### src/rtl/riscv_pkg.sv
// -----------------------------------------------------------------------------
// riscv_pkg
//   Shared definitions for the writeback stage: datapath width, result-source
//   encoding, load funct3 encodings and the writeback FSM state type.
// -----------------------------------------------------------------------------
package riscv_pkg;

   localparam int XLEN = 32;

   // 2'b11 is reserved and is handled as RES_ALU by the result mux.
   typedef enum logic [1:0] {
      RES_ALU  = 2'b00,
      RES_LOAD = 2'b01,
      RES_PC4  = 2'b10
   } result_src_t;

   localparam logic [2:0] F3_LB  = 3'b000;
   localparam logic [2:0] F3_LH  = 3'b001;
   localparam logic [2:0] F3_LW  = 3'b010;
   localparam logic [2:0] F3_LBU = 3'b100;
   localparam logic [2:0] F3_LHU = 3'b101;

   // IDLE: no response pending; WAIT: load in W, data not yet returned;
   // HOLD: data returned while W was held externally, kept in the buffer.
   typedef enum logic [1:0] {
      WB_IDLE = 2'b00,
      WB_WAIT = 2'b01,
      WB_HOLD = 2'b10
   } wb_state_t;

endpackage

### src/rtl/writeback_unit_load_align.sv
// -----------------------------------------------------------------------------
// load_align
//   Combinational load data aligner. Picks the addressed byte or halfword out
//   of a raw 32-bit memory word and sign- or zero-extends it, and flags
//   halfword/word accesses that are not naturally aligned.
// Ports
//   word_i        raw 32-bit word returned by data memory
//   offset_i      byte offset within the word (load address bits [1:0])
//   funct3_i      load size/sign encoding
//   data_o        aligned, extended load result
//   misaligned_o  LH/LHU with offset[0]=1, or LW with offset!=0
// -----------------------------------------------------------------------------
module load_align
   import riscv_pkg::*;
(
   input  logic [XLEN-1:0] word_i,
   input  logic [1:0]      offset_i,
   input  logic [2:0]      funct3_i,
   output logic [XLEN-1:0] data_o,
   output logic            misaligned_o
);

   logic [7:0]  byte_sel;
   logic [15:0] half_sel;

   // NOTE: every output of a combinational block gets a default on entry;
   // a path that leaves one unassigned would infer a latch.
   always_comb begin
      byte_sel     = word_i[{offset_i, 3'b000} +: 8];
      half_sel     = offset_i[1] ? word_i[31:16] : word_i[15:0];
      data_o       = word_i;
      misaligned_o = 1'b0;
      case (funct3_i)
         F3_LB:  data_o = {{24{byte_sel[7]}}, byte_sel};
         F3_LBU: data_o = {24'b0, byte_sel};
         F3_LH: begin
            data_o       = {{16{half_sel[15]}}, half_sel};
            misaligned_o = offset_i[0];
         end
         F3_LHU: begin
            data_o       = {16'b0, half_sel};
            misaligned_o = offset_i[0];
         end
         F3_LW:   misaligned_o = (offset_i != 2'b00);
         default: data_o = word_i;
      endcase
   end

endmodule

### src/rtl/writeback_unit.sv
// -----------------------------------------------------------------------------
// writeback_unit
//   MEM/WB pipeline register plus writeback. Captures the MEM-stage
//   instruction, waits for a variable-latency load response (stalling the pipe
//   meanwhile), selects the result and issues one register-file write per
//   retired instruction. Also counts retired instructions.
// Ports
//   clk, rst              clock, synchronous active-high reset
//   valid_m .. pc_plus4_m MEM-stage instruction fields
//   mem_rvalid/mem_rdata  data-memory read response (1-cycle pulse)
//   stall_in, flush_w     external hold / kill of the W stage
//   reg_write_w, rd_w,
//   result_w              register-file write port
//   stall_req             W cannot retire; upstream must hold
//   misaligned_w          load in W is misaligned (retires, no write)
//   retire, instret       retirement pulse and count
// -----------------------------------------------------------------------------
module writeback_unit #(
   parameter int XLEN      = riscv_pkg::XLEN,
   parameter int INSTRET_W = 64
) (
   input  logic                 clk,
   input  logic                 rst,
   input  logic                 valid_m,
   input  logic                 reg_write_m,
   input  logic [1:0]           result_src_m,
   input  logic [2:0]           funct3_m,
   input  logic [4:0]           rd_m,
   input  logic [XLEN-1:0]      alu_result_m,
   input  logic [XLEN-1:0]      pc_plus4_m,
   input  logic                 mem_rvalid,
   input  logic [XLEN-1:0]      mem_rdata,
   input  logic                 stall_in,
   input  logic                 flush_w,
   output logic                 reg_write_w,
   output logic [4:0]           rd_w,
   output logic [XLEN-1:0]      result_w,
   output logic                 stall_req,
   output logic                 misaligned_w,
   output logic                 retire,
   output logic [INSTRET_W-1:0] instret
);

   import riscv_pkg::*;

   logic                 valid_w_q;
   logic                 reg_write_w_q;
   logic [1:0]           result_src_w_q;
   logic [2:0]           funct3_w_q;
   logic [4:0]           rd_w_q;
   logic [XLEN-1:0]      alu_w_q;
   logic [XLEN-1:0]      pc4_w_q;
   wb_state_t            state_q;
   logic [XLEN-1:0]      buffer_q;
   logic [INSTRET_W-1:0] instret_q;
   logic [INSTRET_W-1:0] instret_d;

   logic                 is_load;
   logic                 data_ready;
   logic [XLEN-1:0]      load_word;
   logic [XLEN-1:0]      load_data;
   logic                 load_mis;

   assign is_load    = valid_w_q & (result_src_w_q == RES_LOAD);
   // A response arriving this cycle is usable immediately; HOLD means the
   // data already sits in the buffer.
   assign data_ready = ~is_load | mem_rvalid | (state_q == WB_HOLD);
   assign stall_req  = valid_w_q & ~data_ready;
   assign retire     = valid_w_q & data_ready & ~stall_in & ~flush_w;

   assign load_word  = (state_q == WB_HOLD) ? buffer_q : mem_rdata;

   load_align u_load_align (
      .word_i       (load_word),
      .offset_i     (alu_w_q[1:0]),
      .funct3_i     (funct3_w_q),
      .data_o       (load_data),
      .misaligned_o (load_mis)
   );

   assign misaligned_w = is_load & load_mis;
   // A misaligned load still retires but must not corrupt rd.
   assign reg_write_w  = retire & reg_write_w_q & (rd_w_q != 5'd0) & ~misaligned_w;
   assign rd_w         = rd_w_q;
   assign instret      = instret_q;
   assign instret_d    = instret_q + INSTRET_W'(1);

   always_comb begin
      result_w = alu_w_q;
      case (result_src_w_q)
         RES_LOAD: result_w = load_data;
         RES_PC4:  result_w = pc4_w_q;
         default:  result_w = alu_w_q;
      endcase
   end

   // W pipeline register. A flush only clears valid; the payload is
   // don't-care once valid is low.
   // NOTE: clocked state is always written with non-blocking assignments so
   // every register samples the pre-edge values of the others.
   always_ff @(posedge clk) begin
      if (rst) begin
         // NOTE: the payload is reset as well, not just valid, so every
         // output (including result_w and rd_w) reads zero out of reset.
         valid_w_q      <= 1'b0;
         reg_write_w_q  <= 1'b0;
         result_src_w_q <= 2'b00;
         funct3_w_q     <= 3'b000;
         rd_w_q         <= 5'd0;
         alu_w_q        <= '0;
         pc4_w_q        <= '0;
      end else if (flush_w) begin
         valid_w_q <= 1'b0;
      end else if (!(stall_req | stall_in)) begin
         valid_w_q      <= valid_m;
         reg_write_w_q  <= reg_write_m;
         result_src_w_q <= result_src_m;
         funct3_w_q     <= funct3_m;
         rd_w_q         <= rd_m;
         alu_w_q        <= alu_result_m;
         pc4_w_q        <= pc_plus4_m;
      end
   end

   // Load-response FSM; at most one load outstanding. A response seen in
   // IDLE with no load in W is simply dropped.
   always_ff @(posedge clk) begin
      if (rst) begin
         state_q  <= WB_IDLE;
         buffer_q <= '0;
      end else if (flush_w) begin
         state_q <= WB_IDLE;
      end else begin
         case (state_q)
            WB_IDLE: begin
               if (is_load && !mem_rvalid) begin
                  state_q <= WB_WAIT;
               end else if (is_load && mem_rvalid && stall_in) begin
                  state_q  <= WB_HOLD;
                  buffer_q <= mem_rdata;
               end
            end
            WB_WAIT: begin
               if (mem_rvalid && stall_in) begin
                  state_q  <= WB_HOLD;
                  buffer_q <= mem_rdata;
               end else if (mem_rvalid) begin
                  state_q <= WB_IDLE;
               end
            end
            WB_HOLD: begin
               if (!stall_in) state_q <= WB_IDLE;
            end
            default: state_q <= WB_IDLE;
         endcase
      end
   end

   always_ff @(posedge clk) begin
      if (rst) begin
         instret_q <= '0;
      end else if (retire) begin
         instret_q <= instret_d;
      end
   end

endmodule

### config.mk
export PLATFORM = ihp-sg13g2
export DESIGN_NAME = writeback_unit
export DESIGN_NICKNAME = d
export VERILOG_FILES = /design/src/rtl/riscv_pkg.sv /design/src/rtl/writeback_unit_load_align.sv /design/src/rtl/writeback_unit.sv
export SDC_FILE = /design/constraint.sdc
export NUM_CORES = 1
export LEC_CHECK = 0
export ABC_CLOCK_PERIOD_IN_PS = 1650
export BUFFER_PORTS_ARGS = -buffer_cell sg13g2_buf_2
export CORE_MARGIN = 25
export CORE_UTILIZATION = 55
export CTS_CLUSTER_DIAMETER = 60
export DETAILED_ROUTE_END_ITERATION = 16
export GPL_ROUTABILITY_DRIVEN = 0
export PLACE_DENSITY = 0.81
export SLEW_MARGIN = 20
export SYNTH_ARGS = -nofsm -noshare
export SYNTH_HDL_FRONTEND = slang
export SYNTH_SLANG_ARGS = --single-unit
### constraint.sdc
create_clock -name clk -period 1.65 [get_ports clk]
set_input_delay 0 -clock clk [delete_from_list [all_inputs] [get_ports clk]]
set_output_delay 0 -clock clk [all_outputs]
set_load 0.01 [all_outputs]
==> impl_metrics.tcl, run 1 <==
set metrics [dict create \
    worstPathMaxFanout 8 \
    synth.ff_latch_count 174 \
    clkSlewWorstSetupHoldPaths_ps 30 \
    power_density_normalized_to_cell_area_nw_per_um2 429 \
    synth.largest_area_cell "dfrbpq_1" \
    drv_fanout 1 \
    timing.final.crit_share 1.02 \
    synth.lib_cells_used.distinct 34 \
    crit_slowest_cell "mux4_1" \
    critical_path.endpoint_type "output port" \
    io_pins 218 \
    worst_pin_slew_ps 389 \
    grt_pass1_vias 10500 \
    antenna-diode-count 0 \
    post_synth_inst_count 1189 \
    route.detailed.wl_per_inst_um 28.9 \
    grt_overflow 0 \
    drt-pass1-iter-count 5 \
    placeableCoreArea_um2 32300 \
    grt_start_max_net_pins 17 \
    max_cap_violations 0 \
    tap_cells 0 \
    min-delay-path-class "input pin to register" \
    rsz0062_at_grt "yes" \
    fp-row-count 47 \
    path_cells "nand2b_2 > buf_8 > mux2_2 > mux4_1 > a21oi_2 > a21oi_1 > buf_2" \
    synth-warning-count 1 \
    syn-cell-area_um2 18300 \
    path_class "register to output port" \
    setup.worst_path.start_class "register" \
    critPathMaxStageDelay_ps 220 \
    fin_tns_setup_ps -72.3 \
    p_leak_nw 613 \
    initial_core_util 0.568 \
    dp_hpwl_um 36700 \
    critPathRequiredTime_ps 1650 \
    post_synth.cell_area_avg_um2 15.4 \
    finalClockSkew_ps 11.3 \
    report.power.total_mw 11.1 \
    cts_inserted_buffers 49 \
    die-width_um 233 \
    drt_iter0_drc 955 \
    finalSetupViolations 3 \
    ys.flop_type "dfrbpq_1" \
    result_of_the_run "complete, but fails checks" \
    dr_total_vias 10900 \
    cp-startpoint "state_q[0]" \
    final-hold-violation-count 0 \
    final_max_slew_viol_count 0 \
    clk_latency_ps 370 \
    finalNetCount 1912 \
    synth-seq-area-share 0.465 \
    global_route.usage.total 0.120 \
    rr_startpoint "instret[39]" \
    timing.slew.headroom 0.845 \
    fillCellCount 1273 \
    min-delay-start "pc_plus4_m[8]" \
    tritoncts "built" \
    post-synth-top-count-cell "nand2_1" \
    synth_top_area_share 0.465 \
    synth_commonest_cells "274 x nand2_1, 174 x dfrbpq_1, 161 x a21oi_1" \
    drcViolationCount 0 \
    worstPathArrival_ps 1690 \
    numClockSinks 174 \
    min_delay_path_depth 4 \
    maxClockFrequency_ghz 0.593 \
    finalCriticalPeriod_ps 1690 \
    drt_wl_total_um 52300 \
    die_h_um 233 \
    port_buffers 217 \
    cts_root_buffer "buf_8" \
    timing.hold.ws_ps 176 \
    violations "max-fanout violations, negative setup slack" \
    grt_pass1_wl_um 75600 \
    grt_antenna_before_repair 0 \
    htreeDepth 5 \
    finalCoreUtilization 0.798 \
    setup.reg_to_reg.worst_slack_ps 70 \
    final.setup.worst_slack_ps -35.8 \
    netlist_top_cells_area "dfrbpq_1 46%, nand2_1 11%, mux2_1 8.5%" \
    cts_max_path_buffers 3 \
    drive_above_1_share 0.194 \
    rr_worst_depth 6 \
    die_area_um2 54100 \
    irDropWorstVdd_v 0.0145 \
    postRouteAntennaNets 0 \
    area_delta_synth_final_pct 40.6 \
    routed_via_density 6.04 \
]
==> routing by layer <==
metal | track usage | routed length, um | vias to the layer above
Metal5 | 0 | 70 | -
Metal1 | - | - | 5294
Metal2 | 0.324 | 27800 | 5035
Metal3 | 0.166 | 20300 | 600
Metal4 | 0.00928 | 4210 | 16
==> layout make-up <==
class,instances,area [um^2],share of cell area
sequential,174,8530,0.330
multi-input combinational,883,8930,0.346
clock buffer,49,1500,0.0583
timing repair buffer,495,5390,0.209
inverter,22,122,0.00471
tie,174,1260,0.0489
clock inverter,14,76.2,0.00295
==> registers in the layout (all words and copies together) (netlist names) <==
signal,cells
alu_w_q,32
buffer_q,32
funct3_w_q,3
instret,64
pc4_w_q,32
rd_w,5
reg_write_w_q,1
result_src_w_q,2
state_q,2
valid_w_q,1
==> worst max-delay path: cells and delay by family (launching register included) <==
| family | cells | cell delay, ps |
|---|---|---|
| buffers and inverters | 2 | 240 |
| multiplexers | 2 | 390 |
| AO/OA/AOI/OAI | 2 | 350 |
| flip-flops | 1 | 180 |
| AND/OR/NAND/NOR | 1 | 140 |
==> cell families (layout without fill, tap and decap cells) <==
kind of cell / after synthesis / in the layout / share of synthesized area
AND/OR/NAND/NOR: 548 / 548 / 0.258
AO/OA/AOI/OAI: 240 / 240 / 0.126
XOR/XNOR: 7 / 7 / 0.00554
flip-flops: 174 / 174 / 0.465
buffers and inverters: 131 / 580 / 0.0559
multiplexers: 88 / 88 / 0.0892
other: 1 / 174 / 0.000396
==> path summary, 6_finish.rpt <==
check | to
setup reg to reg | instret[47]
hold / removal | pc4_w_q[8]
hold reg to reg | buffer_q[26]
setup / recovery | result_w[8]
==> report_power, final <==
group          total [mW]  internal [mW]  switching (mW)
clock                4.35           2.90            1.45
sequential           5.85           5.81          0.0392
combinational       0.876          0.435           0.441
==> per-stage QoR <==
step           cells  instance area (um^2)  worst slack, ps
3_3_place_gp    1615                 21800             91.8
3_5_place_dp    1616                 21800             7.17
5_1_grt         1811                 25800             -122
2_1_floorplan   1362                 19600              243
4_1_cts         1799                 25400            -3.57
6_report        1811                 25800            -35.8
==> timing repair <==
action	in CTS	in global routing
hold buffers	115	0
resized for setup	40	40
setup buffers	5	13
hold endpoints to repair	111	0
pin swaps	8	15
setup endpoints to repair	32	87
gates cloned	0	0
==> cell usage in the layout, fill, tap and decap left out, types with 2 or more instances in the layout <==
cell type / count
nor4_1: 7
dfrbpq_2: 2
xor2_1: 2
a21oi_2: 6
and3_1: 4
nor2b_2: 2
buf_16: 17
mux4_1: 2
a221oi_1: 21
a22oi_1: 13
and2_1: 7
nand2b_1: 27
tiehi: 174
nand3_1: 29
or4_1: 3
or3_1: 20
mux2_2: 6
nand4_1: 25
inv_1: 35
dlygate4sd3_1: 115
nand2_1: 259
buf_4: 10
nor3_1: 21
a21oi_1: 155
o21ai_1: 44
nor4_2: 14
and4_1: 8
or2_1: 2
buf_2: 226
buf_8: 47
nor2b_1: 30
buf_1: 129
dfrbpq_1: 172
nand3b_1: 3
nand2_2: 17
nor2_1: 67
mux2_1: 80
xnor2_1: 5
No activity file was read; power rests on OpenSTA's default activity.
==> run 2: changes to the inputs <==
--- a/config.mk
+++ b/config.mk
@@ -5,14 +5,16 @@
 export SDC_FILE = /design/constraint.sdc
 export NUM_CORES = 1
 export LEC_CHECK = 0
+export ABC_AREA = 1
 export ABC_CLOCK_PERIOD_IN_PS = 1650
 export BUFFER_PORTS_ARGS = -buffer_cell sg13g2_buf_2
 export CORE_MARGIN = 25
 export CORE_UTILIZATION = 55
+export CTS_BUF_LIST = sg13g2_buf_16
 export CTS_CLUSTER_DIAMETER = 60
 export DETAILED_ROUTE_END_ITERATION = 16
 export GPL_ROUTABILITY_DRIVEN = 0
-export PLACE_DENSITY = 0.81
+export PLACE_DENSITY = 0.82
 export SLEW_MARGIN = 20
 export SYNTH_ARGS = -nofsm -noshare
 export SYNTH_HDL_FRONTEND = slang
==> run 2 against run 1 <==
Via count increased by 30%. The flow still finishes with violations (max-fanout violations, negative setup slack). Count of clock-buffer cells in the layout stayed put. Largest cell class is now sequential cells. Worst hold slack got worse by 86 ps. Global-route usage grew 4.7 points. Maximum frequency is 24% lower.
==> impl_metrics.tcl, run 2 <==
set metrics [dict create \
    initial_core_util 0.568 \
    critPathRequiredTime_ps 1810 \
    antenna-diode-count 0 \
    largest_reg_flops 64 \
    numClockSinks 174 \
    die_area_um2 50600 \
    die-width_um 225 \
    clk_latency_ps 300 \
    max_cap_violations 0 \
    final-hold-violation-count 0 \
    irDropWorstVdd_v 0.00756 \
    post_synth.cell_area_avg_um2 14.2 \
    port_buffers 217 \
    timing.final.crit_share 1.34 \
    critPathMaxStageDelay_ps 230 \
    netlist_top_cells_area "dfrbpq_1 51%, a21oi_1 11%, o21ai_1 8.5%" \
    netSwitchingPower_mw 2.75 \
    metal4WireLength_um 18000 \
    synth-warning-count 1 \
    final_max_slew_viol_count 0 \
    grt_overflow 0 \
    worst_path_most_repeated_cell "nor3_2" \
    synth.ff_latch_count 174 \
    fillCellCount 521 \
    routed_via_density 7.02 \
    finalCriticalPeriod_ps 2220 \
    result_of_the_run "complete, but fails checks" \
    p_leak_nw 446 \
    cts_inserted_buffers 49 \
    drt_iter0_drc 2114 \
    synth.largest_area_cell "dfrbpq_1" \
    synth_top_area_share 0.507 \
    critical_path.endpoint_type "register" \
    violations "max-fanout violations, negative setup slack" \
    dp_hpwl_um 36500 \
    area_delta_synth_final_pct 67.5 \
    placed_cells 1737 \
    io_pins 218 \
    grt_pass1_vias 12300 \
    worstPathMaxFanout 7 \
    setup.worst_path.start_class "register" \
    drt-pass1-iter-count 5 \
    grt_start_max_net_pins 17 \
    finalNetCount 2123 \
    worstPathArrival_ps 2380 \
    crit_slowest_cell "nand4_1" \
    drcViolationCount 0 \
    wl_metal2_um 34100 \
    ys.flop_type "dfrbpq_1" \
    placeableCoreArea_um2 29600 \
    syn-cell-area_um2 16800 \
    clkSlewWorstSetupHoldPaths_ps 20 \
    route.detailed.wl_per_inst_um 39.2 \
    min-delay-path-class "input pin to register" \
    drv_fanout 1 \
    grtUsagemetal3 0.207 \
    path_class "register to register" \
    metal3_wire_length_um 26800 \
    drive_above_1_share 0.287 \
    synth_commonest_cells "204 x a21oi_1, 186 x inv_1, 174 x dfrbpq_1" \
    path_cells "inv_4 > nand3_1 > nor2b_1 > nand2_2 > nand4_1 > nor3_2 > nand4_1 > buf_2 > nor3_2 > nand4_1 > buf_2 > nor3_2 > buf_8 > buf_1 > a21oi_2 > nor3_2" \
    finalSetupViolations 91 \
    power_density_normalized_to_cell_area_nw_per_um2 478 \
    swShare 0.204 \
    drt_wl_total_um 79200 \
    most_frequent_cells_in_the_layout "270 x buf_2, 237 x buf_1, 182 x inv_1" \
    grt_pass1_wl_um 95600 \
    post-synth-top-count-cell "a21oi_1" \
    power.internal_mw 10.7 \
    report.power.total_mw 13.5 \
    gr-max-usage-layer "Metal2" \
    fp-row-count 45 \
    design_area_um2 28200 \
    tap_cells 0 \
    rsz0062_at_grt "yes" \
    post_synth_inst_count 1186 \
    dpl-instance-area_um2 21400 \
    dr_total_vias 14200 \
    stdcell_count 2022 \
    layout_commonest_cell "buf_2" \
    timing.slew.headroom 0.840 \
    finalClockSkew_ps 10.5 \
    power.combinational.fraction 0.097 \
    grt.metal2_usage 0.441 \
    postRouteAntennaNets 0 \
    clock_power_share 0.463 \
    htreeDepth 5 \
    final.setup.worst_slack_ps -567 \
    die_h_um 225 \
    synth.lib_cells_used.distinct 30 \
    grt.metal4_usage 0.0534 \
    worst_pin_slew_ps 401 \
    maxClockFrequency_ghz 0.451 \
    cts_root_buffer "buf_16" \
    grt_antenna_before_repair 0 \
    cts_max_path_buffers 3 \
    dp_slack_ps -200 \
    tritoncts "built" \
    global_route.usage.total 0.167 \
    synth-seq-area-share 0.507 \
    seq_power_share 0.440 \
]
run 2: logic make-up after synthesis:
group / after synthesis / share of synthesized area
flip-flops: 174 / 0.507
AO/OA/AOI/OAI: 404 / 0.223
buffers and inverters: 259 / 0.0924
AND/OR/NAND/NOR: 342 / 0.172
XOR/XNOR: 6 / 0.00518
other: 1 / 0.000431
run 2: layout make-up:
class,instances,area [um^2],area share
Clock buffer,49,2220,0.0789
Clock inverter,14,76.2,0.00270
Inverter,189,1110,0.0394
Multi-Input combinational cell,752,7620,0.270
Sequential cell,174,8530,0.303
Tie cell,174,1260,0.0448
Timing Repair Buffer,670,7350,0.261
run 2: worst max-delay path: cells and delay by family (launching register included):
kind,cells,cell delay (ps)
flops,1,200
simple gates,10,1280
compound gates,1,60
buf+inv,5,520
run 2: what timing repair did:
action / in CTS / in global routing
setup buffers: 104 / 72
hold endpoints to repair: 109 / 0
gates resized for setup: 170 / 163
hold buffers: 110 / 0
endpoints found under the setup margin: 86 / 125
pin swaps: 50 / 100
run 2: power by group through the flow:
stage	registers (mW)	clock network, mW	logic (mW)
finish	5.93	6.24	1.31
global route	5.93	6.36	1.36
CTS	5.91	5.97	1.06
detailed placement	5.95	0	0.805
global placement	5.94	0	0.783
floorplan	5.93	0	0.412
run 2: through the flow:
step | util | setup TNS [ps] | hold WS (ps)
after detailed placement | 0.723 | -4530 | 210
after global routing | 0.951 | -40160 | 37.0
final | 0.951 | -31900 | 90.7
after CTS | 0.915 | -4010 | 21.5
after global placement | 0.722 | -873 | 203
after floorplan | - | -178 | 118
run 2: worst paths after layout:
path	from	to	slack [ps]	cells after the start
max	result_src_w_q[1]	instret[30]	-570	16
min	stall_in	state_q[1]	90	4
max reg2reg	result_src_w_q[1]	instret[30]	-570	16
min reg2reg	pc4_w_q[14]	pc4_w_q[14]	300	2
run 2: layer usage:
metal   part of all wire  vias to the layer above
Metal1                 -                     5582
Metal2              0.43                     6587
Metal3              0.34                     1941
Metal4              0.23                       91
Metal5            0.0030                        -
==> run 3: changes to the inputs <==
--- a/config.mk
+++ b/config.mk
@@ -8,6 +8,7 @@
 export ABC_AREA = 1
 export ABC_CLOCK_PERIOD_IN_PS = 1650
 export BUFFER_PORTS_ARGS = -buffer_cell sg13g2_buf_2
+export CORE_ASPECT_RATIO = 1.5
 export CORE_MARGIN = 25
 export CORE_UTILIZATION = 55
 export CTS_BUF_LIST = sg13g2_buf_16
==> run 3 against run 2 <==
The flow still finishes with violations (max-fanout violations, negative setup slack). Maximum frequency up 7.5%. Combinational power up 5%. Highest routed layer unchanged. Setup slack gained 160 ps. Largest power group unchanged. Via count down 1.7%. Cell count decreased by 0.15%. Cell area up 0.18%. Power increased by 0.65%. Register-to-register slack better by 220 ps. Worst hold slack got worse by 40 ps. Count of clock-buffer cells in the layout unchanged. Global-route usage fell by 0.58 points. Clock skew up 4.3 ps.
==> impl_metrics.tcl, run 3 (same netlist as run 2, synthesis figures left out) <==
set metrics [dict create \
    result_of_the_run "complete, but fails checks" \
    violations "max-fanout violations, negative setup slack" \
    postRouteAntennaNets 0 \
    worst_pin_slew_ps 383 \
    drt-pass1-iter-count 5 \
    die_h_um 264 \
    most_frequent_cells_in_the_layout "257 x buf_2, 238 x buf_1, 189 x inv_1" \
    wl_metal2_um 33100 \
    finalClockSkew_ps 14.7 \
    netSwitchingPower_mw 2.77 \
    cts_max_path_buffers 3 \
    grt_start_max_net_pins 17 \
    tap_cells 0 \
    worst_path_most_repeated_cell "buf_8" \
    metal3_wire_length_um 25400 \
    final.setup.worst_slack_ps -411 \
    rsz0062_at_grt "yes" \
    drt_iter0_drc 1967 \
    power_density_normalized_to_cell_area_nw_per_um2 480 \
    drv_fanout 1 \
    route.detailed.wl_per_inst_um 37.2 \
    seq_power_share 0.437 \
    final-hold-violation-count 0 \
    dp_slack_ps -177 \
    path_class "register to output port" \
    worstPathMaxFanout 5 \
    critPathRequiredTime_ps 1650 \
    fillCellCount 555 \
    io_pins 218 \
    port_buffers 217 \
    clk_latency_ps 300 \
    metal4WireLength_um 16300 \
    global_route.usage.total 0.161 \
    grt_overflow 0 \
    routed_via_density 6.91 \
    critPathMaxStageDelay_ps 210 \
    grt_pass1_wl_um 91500 \
    finalCoreUtilization 0.938 \
    worstPathArrival_ps 2060 \
    timing.slew.headroom 0.847 \
    dr_total_vias 14000 \
    drt_wl_total_um 75000 \
    p_leak_nw 473 \
    timing.hold.ws_ps 50.3 \
    clock_power_share 0.461 \
    clkSlewWorstSetupHoldPaths_ps 20 \
    fin_tns_setup_ps -20420 \
    path_cells "inv_4 > nor2_2 > buf_8 > buf_2 > nand2_1 > nand2_2 > nor2_1 > o21ai_1 > nand3_1 > nand2_2 > buf_8 > buf_8 > a21oi_2 > o21ai_1 > buf_2" \
    finalSetupViolations 84 \
    grt_antenna_before_repair 0 \
    cts_root_buffer "buf_16" \
    drcViolationCount 0 \
    tritoncts "built" \
    drive_above_1_share 0.286 \
    final_max_slew_viol_count 0 \
    max_cap_violations 0 \
    timing.final.crit_share 1.25 \
    critical_path.endpoint_type "output port" \
    min-delay-path-class "input pin to register" \
    grt_pass1_vias 12000 \
    placeableCoreArea_um2 30100 \
    finalCriticalPeriod_ps 2060 \
    numClockSinks 174 \
    initial_core_util 0.559 \
    htreeDepth 5 \
    cts_inserted_buffers 49 \
    swShare 0.204 \
    crit_slowest_cell "dfrbpq_2" \
    area_taken_by_flip_flops_and_latches_um2 8540 \
    multi_input_comb_area_um2 7590 \
    fp-row-count 56 \
    irDropWorstVdd_v 0.00776 \
    largest_reg_flops 64 \
    power.combinational.fraction 0.102 \
    die_area_um2 50900 \
    finalNetCount 2120 \
    setup.worst_path.start_class "register" \
    power.internal_mw 10.8 \
    maxClockFrequency_ghz 0.485 \
    layout_commonest_cell "buf_2" \
    die-width_um 193 \
    antenna-diode-count 0 \
    area_delta_synth_final_pct 67.8 \
    dp_hpwl_um 35700 \
]
[run 3: final timing paths]
path	startpoint	to	slack, ps	cells after the start
max	state_q[1]	result_w[25]	-410	15
min	stall_in	state_q[1]	50	4
max reg2reg	state_q[1]	instret[32]	-350	16
min reg2reg	alu_w_q[17]	alu_w_q[17]	300	2
[run 3: stage by stage]
stage | cells | cell area (um^2) | total power [mW]
6_report | 2019 | 28200 | 13.6
4_1_cts | 1989 | 27000 | 13.0
3_5_place_dp | 1751 | 21400 | 6.73
5_1_grt | 2019 | 28200 | 13.7
3_3_place_gp | 1751 | 21400 | 6.71
2_1_floorplan | 1359 | 18100 | 6.35
[run 3: power groups by stage]
stage / sequential (mW) / combinational [mW] / clock [mW]
after detailed placement: 5.95 / 0.789 / 0
after global routing: 5.93 / 1.44 / 6.37
after global placement: 5.94 / 0.773 / 0
after floorplan: 5.93 / 0.412 / 0
final: 5.92 / 1.38 / 6.25
after CTS: 5.91 / 1.08 / 6.02
[run 3: metal layers]
layer / up-vias / GRT usage / part of all wire
Metal4: 63 / 0.0452 / 0.22
Metal5: - / 0 / 0.0039
Metal3: 1774 / 0.196 / 0.34
Metal2: 6536 / 0.436 / 0.44
Metal1: 5586 / - / -
[run 3: worst max-delay path: cells and delay by family (launching register included)]
family	cells	cell delay, ps
and+or+nand+nor	6	620
buffers and inverters	6	590
AOI/OAI and AO/OA	3	370
DFF	1	210
[run 3: cell type report]
class                           instances  area share
Clock buffer                           49      0.0788
Multi-Input combinational cell        752       0.269
Inverter                              189      0.0383
Timing Repair Buffer                  667       0.264
Clock inverter                         14     0.00270
Tie cell                              174      0.0447
Sequential cell                       174       0.303
[run 3: what timing repair did]
item                                    CTS  global route
hold buffers                            110             0
setup buffers                            75            64
gates cloned                              0             0
endpoints found under the setup margin   69           166
resized for setup                       174           181
pin swaps                                50            87
hold endpoints to repair                109             0
